--- src/rtl/core_sequencer_pkg.sv ---
// Shared definitions for the core control sequencer:
// opcodes, halt encoding and FSM state type.
package core_sequencer_pkg;

    localparam logic [2:0] OP_LT  = 3'd0;
    localparam logic [2:0] OP_ADD = 3'd1;
    localparam logic [2:0] OP_SUB = 3'd2;
    localparam logic [2:0] OP_XOR = 3'd3;
    localparam logic [2:0] OP_SHL = 3'd4;
    localparam logic [2:0] OP_LD  = 3'd5;
    localparam logic [2:0] OP_ST  = 3'd6;
    localparam logic [2:0] OP_BR  = 3'd7;

    localparam logic [2:0] HALT_R1 = 3'd7;
    localparam logic [2:0] HALT_R2 = 3'd7;

    typedef enum logic [2:0] {
        IDLE,
        FETCH,
        DECODE,
        EXEC,
        MEM,
        WB,
        HALT
    } seq_state_t;

    function automatic logic is_halt(
        input logic [2:0] op,
        input logic [2:0] r1,
        input logic [2:0] r2
    );
        return (op == OP_BR) && (r1 == HALT_R1) && (r2 == HALT_R2);
    endfunction

    function automatic logic is_mem(input logic [2:0] op);
        return (op == OP_LD) || (op == OP_ST);
    endfunction

endpackage

--- src/rtl/core_sequencer_watchdog.sv ---
// Run-time guards: memory wait counter with timeout,
// and retired-instruction limit compare.
module seq_watchdog #(
    parameter int MEM_TIMEOUT = 16,
    parameter int MAX_INSTR   = 4096,
    parameter int CNT_BITS    = 16
) (
    input  logic                clock,
    input  logic                reset,
    input  logic                in_mem,
    input  logic [CNT_BITS-1:0] instr_count,
    output logic                timeout,
    output logic                limit
);

    localparam int WW = $clog2(MEM_TIMEOUT) + 1;

    logic [WW-1:0] wait_cnt;

    always_ff @(posedge clock) begin
        if (reset || !in_mem) begin
            wait_cnt <= '0;
        end else begin
            wait_cnt <= wait_cnt + WW'(1);
        end
    end

    assign timeout = in_mem && (wait_cnt == WW'(MEM_TIMEOUT - 1));
    // The retire in flight makes the count reach MAX_INSTR.
    assign limit = (instr_count == CNT_BITS'(MAX_INSTR - 1));

endmodule

--- src/rtl/core_sequencer.sv ---
// Multi-cycle control FSM for the 8-bit core datapath:
// fetch/decode/exec/mem/wb strobes, memory handshake, run guards.
module core_sequencer
    import core_sequencer_pkg::*;
#(
    parameter int MEM_TIMEOUT = 16,
    parameter int MAX_INSTR   = 4096,
    parameter int CNT_BITS    = 16
) (
    input  logic                clock,
    input  logic                reset,
    input  logic                start,
    input  logic [2:0]          instr_op,
    input  logic [2:0]          instr_r1,
    input  logic [2:0]          instr_r2,
    input  logic                alu_jump,
    input  logic                mem_ready,
    output logic                pc_clear,
    output logic                pc_inc,
    output logic                pc_load,
    output logic                ir_load,
    output logic                reg_write,
    output logic                reg_src_mem,
    output logic                mem_req,
    output logic                mem_write,
    output logic                busy,
    output logic                done,
    output logic                error,
    output logic [CNT_BITS-1:0] cycle_count,
    output logic [CNT_BITS-1:0] instr_count
);

    seq_state_t state;
    seq_state_t state_nx;

    logic st_op;
    logic retire;
    logic timeout;
    logic limit;
    logic abort;

    assign st_op  = (instr_op == OP_ST);
    assign retire = ((state == EXEC) && !is_mem(instr_op))
                  || ((state == MEM) && mem_ready && st_op)
                  || (state == WB);
    // A ready in the last allowed wait cycle still completes.
    assign abort  = (retire && limit)
                  || ((state == MEM) && !mem_ready && timeout);

    seq_watchdog #(
        .MEM_TIMEOUT (MEM_TIMEOUT),
        .MAX_INSTR   (MAX_INSTR),
        .CNT_BITS    (CNT_BITS)
    ) u_watchdog (
        .clock       (clock),
        .reset       (reset),
        .in_mem      (state == MEM),
        .instr_count (instr_count),
        .timeout     (timeout),
        .limit       (limit)
    );

    always_ff @(posedge clock) begin
        if (reset) begin
            state <= IDLE;
        end else begin
            state <= state_nx;
        end
    end

    always_comb begin
        state_nx = state;
        unique case (state)
            IDLE:    if (start) state_nx = FETCH;
            FETCH:   state_nx = DECODE;
            DECODE:  state_nx = is_halt(instr_op, instr_r1, instr_r2)
                              ? HALT : EXEC;
            EXEC:    state_nx = is_mem(instr_op) ? MEM : FETCH;
            MEM: begin
                if (mem_ready) state_nx = st_op ? FETCH : WB;
            end
            WB:      state_nx = FETCH;
            HALT:    state_nx = IDLE;
            default: state_nx = IDLE;
        endcase
        if (abort) state_nx = HALT;
    end

    always_comb begin
        pc_clear    = 1'b0;
        pc_inc      = 1'b0;
        pc_load     = 1'b0;
        ir_load     = 1'b0;
        reg_write   = 1'b0;
        reg_src_mem = 1'b0;
        mem_req     = 1'b0;
        mem_write   = 1'b0;
        done        = 1'b0;
        busy        = (state != IDLE);
        unique case (state)
            IDLE:  pc_clear = start;
            FETCH: ir_load = 1'b1;
            EXEC: begin
                if (instr_op == OP_BR) begin
                    pc_load = alu_jump;
                    pc_inc  = !alu_jump;
                end else if (!is_mem(instr_op)) begin
                    reg_write = 1'b1;
                    pc_inc    = 1'b1;
                end
            end
            MEM: begin
                mem_req   = 1'b1;
                mem_write = st_op;
                pc_inc    = mem_ready && st_op;
            end
            WB: begin
                reg_write   = 1'b1;
                reg_src_mem = 1'b1;
                pc_inc      = 1'b1;
            end
            HALT:    done = 1'b1;
            default: ;
        endcase
    end

    always_ff @(posedge clock) begin
        if (reset) begin
            cycle_count <= '0;
            instr_count <= '0;
            error       <= 1'b0;
        end else if (state == IDLE) begin
            if (start) begin
                cycle_count <= '0;
                instr_count <= '0;
                error       <= 1'b0;
            end
        end else begin
            if (cycle_count != '1) cycle_count <= cycle_count + CNT_BITS'(1);
            if (retire) instr_count <= instr_count + CNT_BITS'(1);
            if (abort) error <= 1'b1;
        end
    end

endmodule

--- config.mk ---
export PLATFORM = asap7
export DESIGN_NAME = core_sequencer
export DESIGN_NICKNAME = d
export VERILOG_FILES = /design/src/rtl/core_sequencer_pkg.sv /design/src/rtl/core_sequencer_watchdog.sv /design/src/rtl/core_sequencer.sv
export SDC_FILE = /design/constraint.sdc
export NUM_CORES = 1
export LEC_CHECK = 0
export ABC_CLOCK_PERIOD_IN_PS = 230
export BUFFER_PORTS_ARGS = -buffer_cell BUFx2_ASAP7_75t_R
export CAP_MARGIN = 25
export CORE_MARGIN = 1
export CORE_UTILIZATION = 56
export CORNER = BC
export CTS_CLUSTER_DIAMETER = 5
export DETAILED_ROUTE_END_ITERATION = 12
export GPL_TIMING_DRIVEN = 0
export PLACE_DENSITY = 0.82
export SYNTH_ARGS = -nofsm -noshare
export SYNTH_HDL_FRONTEND = slang
export SYNTH_SLANG_ARGS = --single-unit
--- constraint.sdc ---
# times in ps, capacitances in fF
create_clock -name clock -period 230 [get_ports clock]
set_input_delay 23 -clock clock [delete_from_list [all_inputs] [get_ports clock]]
set_output_delay 23 -clock clock [all_outputs]
set_load 3 [all_outputs]
==> metrics.log, run 1 <==
[metrics] cell count after synthesis: approximately 300
[metrics] leakage power figure: between 20 and 30 nW
[metrics] fin worst setup slack: just over 7 ps
[metrics] Die ar.: between 100 and 150 um^2
[metrics] outcome: finished clean
[metrics] share of cells above drive strength 1: 0.371
[metrics] total wire length after detailed routing: about 760 um
[metrics] #FFs+latches synth: slightly above 40
[metrics] category of the worst setup path capture point: register
[metrics] slew margin rel.: 0.829
[metrics] TritonCTS clock tree: done
[metrics] Hold Path Class: input port to register
[metrics] final weighted congestion in routability-driven placement: ~0.52
[metrics] sequential cell area in the final layout: between 10 and 15 um^2
[metrics] number of fill cells in the layout: 354
[metrics] count of boundary I/O pins: 57
[metrics] cell type contributing the most total cell area after synthesis: DFFHQNx1_ASAP7_75t_R
[metrics] fraction of synthesized cell area taken by the top area cell type: 0.329
[metrics] worst skew pair latency: 40 ps
[metrics] first drt pass iteration count: 3
[metrics] Post-Route Skew: 3.85 ps
[metrics] Final Critical Period: 223 ps
[metrics] Core ar.: approximately 63 um^2
[metrics] clock sink count: just over 40
[metrics] number of distinct library cells after synthesis: 38
[metrics] first-pass GRT wire length: ~1200 um
[metrics] number of nets with antenna violations after detailed routing: 0
[metrics] ratio of total power to cell area: 12900 nW/um^2
[metrics] Post-Place Worst Slack: 10.5 ps
[metrics] buffer type at the clock tree root: BUFx2_ASAP7_75t_R
[metrics] Total Negative Setup Slacks: 0 ps
[metrics] biggest area contributors in the synthesized netlist: DFFHQNx1_ASAP7_75t_R, AO21x1_ASAP7_75t_R, INVx1_ASAP7_75t_R
[metrics] worst setup path class: register to register
[metrics] instance area after placement: around 42 um^2
[metrics] total routing resource utilization after global routing: 0.0938
[metrics] area of the multi-input gates: about 21 um^2
[metrics] number of levels in the clock H-tree: 2
[metrics] data arrival time of the critical path: ~250 ps
[metrics] pin count of the biggest net entering global routing: 12
[metrics] max-cap violations: 0
[metrics] per-instance average area after synthesis: 0.121 um^2
[metrics] peak supply drop: approximately 3.3 mV
[metrics] clk buf depth: 2
[metrics] signed area change from the synthesized netlist to the final layout: 17.9%
[metrics] count of endpoints failing hold in the final timing report: 0
[metrics] Post-Synthesis Cell Area: 36.4 um^2
[metrics] number of hold buffers added after cts: 0
[metrics] DRC Markers: 0
[metrics] WHS: 9.58 ps
[metrics] clock buffers created by TritonCTS: 5
[metrics] Antenna diodes: 0
[metrics] Vias per Instance: 7.12
[metrics] via count: approximately 3000
[metrics] register area share after synthesis: 0.329
[metrics] final setup violation count: 0
[metrics] initial cell density of the core: 0.582
[metrics] floorplan die height: approximately 10 um
[metrics] row count: 29
[metrics] number of DRC markers after the initial detailed-route iteration: 70
[metrics] number of global-route vias before repair: between 2000 and 3000
[metrics] nets: about 380
[metrics] category of the worst setup path launch point: register
[metrics] highest clock rate: 4.49 GHz
[metrics] residual overflow from global routing: 0
[metrics] post-route design area: ~43 um^2
[metrics] worst-margin pin slew: around 55 ps
[metrics] post-route clock period utilization: 0.969
[metrics] Reg clk slew, reported paths: roughly 27 ps
[metrics] maximum net fanout on the critical path: 8
[metrics] number of I/O port buffers: 56
[metrics] number of warnings reported in the yosys synthesis log: 1
[metrics] critical path data required time: 262 ps
[metrics] Net Count, Synth: 315
[metrics] die extent in x: 10.1 um
[metrics] estimated wirelength of the detail-placed design: 584 um
[metrics] unrepaired setup endpoints after global routing: no
[metrics] count of final max-slew check failures: 0
[metrics] average wire length per cell after detail routing: 1.81 um
power by group:
group          internal (mW)  switching, mW
logic                 0.0528         0.0782
clock network         0.0590         0.0860
registers              0.274        0.00388
total                  0.385          0.168
flip-flops by register name (all words and copies together) (netlist names):
name / cells
error: 1
instr_count: 16
state: 3
cycle_count: 16
u_watchdog.wait_cnt: 5
cell usage in the layout (no fill, tap or decap), drive strengths merged, types with 5 or more instances in the layout:
master and n:
AND3 20, AND2 13, OR3 17, OR4 12, OAI21 7, NOR2 17, OR2 10, OA21 8
AOI211 5, OA211 8, AO21 27, AO32 6, INV 44, AOI21 8, AND4 10, DFFHQN 41
OR5 6, BUF 78, NAND2 8
logic make-up after synthesis:
kind of cell / after synthesis / synth area share
DFF: 41 / 0.329
and+or+nand+nor: 120 / 0.326
buffers and inverters: 59 / 0.0893
AOI/OAI and AO/OA: 78 / 0.243
xor gates and xnor gates: 3 / 0.0132
critical path, cell delays in order, from the launching register on:
cell	delay (ps)
DFFHQNx1_ASAP7_75t_R	51
OR5x1_ASAP7_75t_R	47
OR4x1_ASAP7_75t_R	39
NAND2x1_ASAP7_75t_R	28
OR5x1_ASAP7_75t_R	27
AND3x2_ASAP7_75t_R	21
stage by stage:
stage,util,power (mW),std cells
after global placement,0.674,0.415,415
final,0.686,0.553,422
after floorplan,-,0.390,301
after detailed placement,0.674,0.417,415
after global routing,0.686,0.565,422
after CTS,0.685,0.553,422
cells in the mapped netlist (all sizes together):
library cell,n
AOI21,8
DFFHQN,41
OR2,10
AND3,20
NAND3,2
AO221,2
NOR3,2
AO31,1
OR5,6
OAI22,3
NOR2,17
AOI22,1
AND5,3
OA211,8
AO21,27
AOI211,5
BUF,15
INV,44
XOR2,3
OR4,12
NAND2,8
OR3,17
AND4,10
AND2,13
AO33,2
AO32,6
OA21,8
OAI21,7
final timing paths:
path | start | endpoint | slack [ps] | depth (start not counted)
worst min register to register | cycle_count[13]$_SDFFE_PP0P_ | cycle_count[13]$_SDFFE_PP0P_ | 45 | 1
worst max register to register | cycle_count[5]$_SDFFE_PP0P_ | cycle_count[12]$_SDFFE_PP0P_ | 7 | 5
worst max-delay path | cycle_count[5]$_SDFFE_PP0P_ | cycle_count[12]$_SDFFE_PP0P_ | 7 | 5
worst min-delay path | reset | instr_count[8]$_SDFFE_PP0P_ | 10 | 3
layer usage:
layer | global-route usage | up-vias | wire, um
M5 | 0.0270 | 0 | 27
M3 | 0.199 | 175 | 387
M2 | 0.199 | 1595 | 283
M1 | - | 1197 | -
M6 | 0 | 0 | 0
M7 | 0 | - | 0
M4 | 0.0288 | 38 | 66
repair_timing:
item,in CTS,in global routing
setup buffers,1,0
pin swaps,0,0
hold endpoints to repair,0,0
setup endpoints to repair,1,1
gates resized for setup,1,1
layout make-up:
class / instances / area share
Buffer: 15 / 0.0306
Clock buffer: 6 / 0.0139
Inverter: 44 / 0.0452
Multi-Input combinational cell: 201 / 0.495
Sequential cell: 41 / 0.279
Tap cell: 58 / 0.0394
Timing Repair Buffer: 57 / 0.0971
Note: power is estimated with default switching activity, not from simulation.
==> run 2: changes to the inputs <==
PLACE_DENSITY = 0.93   (was 0.82)
SKIP_LAST_GASP = 1   (was unset)
==> run 2 against run 1 <==
Die area did not move. Critical path depth did not move. Fmax fell by 0.81%. Register-to-register slack got worse by 2 ps. Global-route usage fell by 0.26 points. Cell count rose by 0.47%. First-iteration DRC count rose by 10%. Sequential share of layout area fell by 0.21 points. Final area rose by 0.75%. Largest cell class unchanged.
==> metrics.log, run 2 (same netlist as run 1, synthesis figures left out) <==
[metrics] outcome: finished clean
[metrics] row count: 29 (unchanged)
[metrics] pin count of the biggest net entering global routing: 13 (+1)
[metrics] worst setup path class: register to register
[metrics] share of cells above drive strength 1: 0.377 (+0.00617)
[metrics] number of hold buffers added after cts: 0 (unchanged)
[metrics] Reg clk slew, reported paths: 29 ps (+2 ps)
[metrics] fin worst setup slack: 5.24 ps (-1.83 ps)
[metrics] leakage power figure: 28.1 nW (+1.1%)
[metrics] M2 layer wirelength in the final routing: 245 um (-13%)
[metrics] most frequent cells in the layout: BUFx2_ASAP7_75t_R, INVx1_ASAP7_75t_R, DFFHQNx1_ASAP7_75t_R
[metrics] number of fill cells in the layout: 309 (-13%)
[metrics] signed area change from the synthesized netlist to the final layout: 18.8%
[metrics] unrepaired setup endpoints after global routing: yes
[metrics] data arrival time of the critical path: 256 ps (+2 ps)
[metrics] count of final max-slew check failures: 0 (unchanged)
[metrics] total wire length after detailed routing: 734 um (-3.9%)
[metrics] clk buf depth: 2 (unchanged)
[metrics] floorplan die height: 10.1 um (unchanged)
[metrics] first drt pass iteration count: 4 (+1)
[metrics] highest clock rate: 4.45 GHz (-0.81%)
[metrics] M3 Routed Length: 374 um (-3.4%)
[metrics] Final Instance Count excl. Fillers: 424 (+0.47%)
[metrics] post-route design area: 43.2 um^2 (+0.75%)
[metrics] critical path data required time: 262 ps (about the same)
[metrics] ratio of total power to cell area: 13700 nW/um^2 (+5.9%)
[metrics] die extent in x: 10.1 um (unchanged)
[metrics] TritonCTS clock tree: done
[metrics] max-cap violations: 0 (unchanged)
[metrics] cell total after placement: 415 (unchanged)
[metrics] switching power of the nets: 170 uW (+1.3%)
[metrics] Hold Path Class: input port to register
[metrics] buffer type at the clock tree root: BUFx2_ASAP7_75t_R
[metrics] Final Critical Period: 225 ps (+1.83 ps)
[metrics] cell-by-cell trace of the critical path: OR5x1 > OR4x1 > NAND2x1 > OR5x1 > AND3x2
[metrics] number of levels in the clock H-tree: 2 (unchanged)
[metrics] nets: 379 (unchanged)
[metrics] first-pass GRT wire length: 1220 um (-1.4%)
[metrics] total chip power: 590 uW (+6.7%)
[metrics] Post-Place Worst Slack: 8.48 ps (-2.02 ps)
[metrics] share of total power in sequential cells: 0.470 (-0.031)
[metrics] final weighted congestion in routability-driven placement: 0.526 (+0.94%)
[metrics] number of DRC markers after the initial detailed-route iteration: 77 (+10%)
[metrics] buffers plus inverters on the worst setup path: 0 (unchanged)
[metrics] residual overflow from global routing: 0 (unchanged)
[metrics] fraction of power consumed by combinational cells: 0.221 (-0.016)
[metrics] cell type with the highest occurrence count on the critical path: OR5x1_ASAP7_75t_R
[metrics] initial cell density of the core: 0.582 (unchanged)
[metrics] number of I/O port buffers: 56 (unchanged)
[metrics] total routing resource utilization after global routing: 0.0912 (-0.00260)
[metrics] biggest regs: cycle_count (16), instr_count (16), u_watchdog.wait_cnt (5)
[metrics] clock sink count: 41 (unchanged)
[metrics] library cell contributing the largest single delay on the critical path: DFFHQNx1_ASAP7_75t_R
[metrics] maximum net fanout on the critical path: 8 (unchanged)
[metrics] Core ar.: 62.6 um^2 (unchanged)
[metrics] DRC Markers: 0 (unchanged)
[metrics] Vias per Instance: 7.06 (-0.90%)
[metrics] switching part of the total power: 0.288 (-0.0155)
[metrics] estimated wirelength of the detail-placed design: 566 um (-3.1%)
[metrics] category of the worst setup path capture point: register
[metrics] clock network power share: 0.309 (+0.047)
[metrics] worst-margin pin slew: 51.3 ps (-3.28 ps)
[metrics] peak supply drop: 3.64 mV (+10%)
[metrics] Post-Route Skew: 4.46 ps (+0.617 ps)
[metrics] number of global-route vias before repair: 2902 (+2.8%)
[metrics] instance area after placement: 42.2 um^2 (unchanged)
[metrics] internal power: 420 uW (+9.1%)
[metrics] worst skew pair latency: 41 ps (about the same)
[metrics] post-route clock period utilization: 0.977 (+0.00795)
[metrics] count of endpoints failing hold in the final timing report: 0 (unchanged)
[metrics] via count: 2992 (-0.43%)
[metrics] Die ar.: 101 um^2 (unchanged)
[metrics] leading cell type in the layout, fill and taps excluded: BUFx2_ASAP7_75t_R
[metrics] average wire length per cell after detail routing: 1.73 um (-4.4%)
[metrics] Total Negative Setup Slacks: 0 ps (unchanged)
[metrics] Antenna diodes: 0 (unchanged)
[metrics] category of the worst setup path launch point: register
[metrics] slew margin rel.: 0.840 (+0.0102)
[metrics] final setup violation count: 0 (unchanged)
[metrics] M4 wire length: 83 um (+26%)
[metrics] clock buffers created by TritonCTS: 5 (unchanged)
[metrics] number of nets with antenna violations after detailed routing: 0 (unchanged)
[metrics] cell family with most CP delay: simple AND/OR/NAND/NOR gates
[metrics] count of boundary I/O pins: 57 (unchanged)
[metrics] Worst path max stage delay: 51 ps (about the same)
run 2: metal layers:
metal  global-route usage  up-vias  share of wire
M4                 0.0337       46           0.11
M2                  0.187     1545           0.33
M1                      -     1199              -
M7                      0        -              0
M5                 0.0317        0          0.041
M3                  0.191      202           0.51
M6                      0        0              0
run 2: power by group through the flow:
stage | sequential (mW) | clock, mW | combinational (mW)
floorplan | 0.289 | 0 | 0.101
global placement | 0.289 | 0 | 0.125
detailed placement | 0.289 | 0 | 0.127
CTS | 0.277 | 0.183 | 0.129
global route | 0.278 | 0.192 | 0.135
finish | 0.278 | 0.183 | 0.130
run 2: worst paths after layout:
path	end	cells after the start	start	slack [ps]
setup / recovery	cycle_count[12]$_SDFFE_PP0P_	5	cycle_count[5]$_SDFFE_PP0P_	5
hold / removal	instr_count[8]$_SDFFE_PP0P_	3	reset	9
hold reg to reg	cycle_count[13]$_SDFFE_PP0P_	1	cycle_count[13]$_SDFFE_PP0P_	45
setup reg to reg	cycle_count[12]$_SDFFE_PP0P_	5	cycle_count[5]$_SDFFE_PP0P_	5
run 2: repair_timing:
action,CTS,global route
gates resized for setup,1,2
setup buffers,1,0
setup endpoints to repair,1,2
run 2: worst min-delay path, cell delays in order:
cell                 delay (ps)
BUFx2_ASAP7_75t_R            15
OR2x2_ASAP7_75t_R            17
OAI21x1_ASAP7_75t_R           7
run 2: per-stage QoR:
stage | utilization | hold WS [ps]
global route | 0.691 | 6.94
finish | 0.691 | 8.91
detailed placement | 0.674 | 44.0
CTS | 0.690 | 7.76
global placement | 0.674 | 43.7
floorplan | - | 32.6
run 2: layout make-up:
cell class / count / area, um^2 / share of cell area
buffer: 15 / 1.31 / 0.0303
clock buffer: 8 / 0.904 / 0.0209
tap: 58 / 1.69 / 0.0391
multi-input combinational: 201 / 21.3 / 0.492
inverter: 44 / 1.94 / 0.0448
sequential: 41 / 12.0 / 0.277
timing repair buffer: 57 / 4.17 / 0.0964
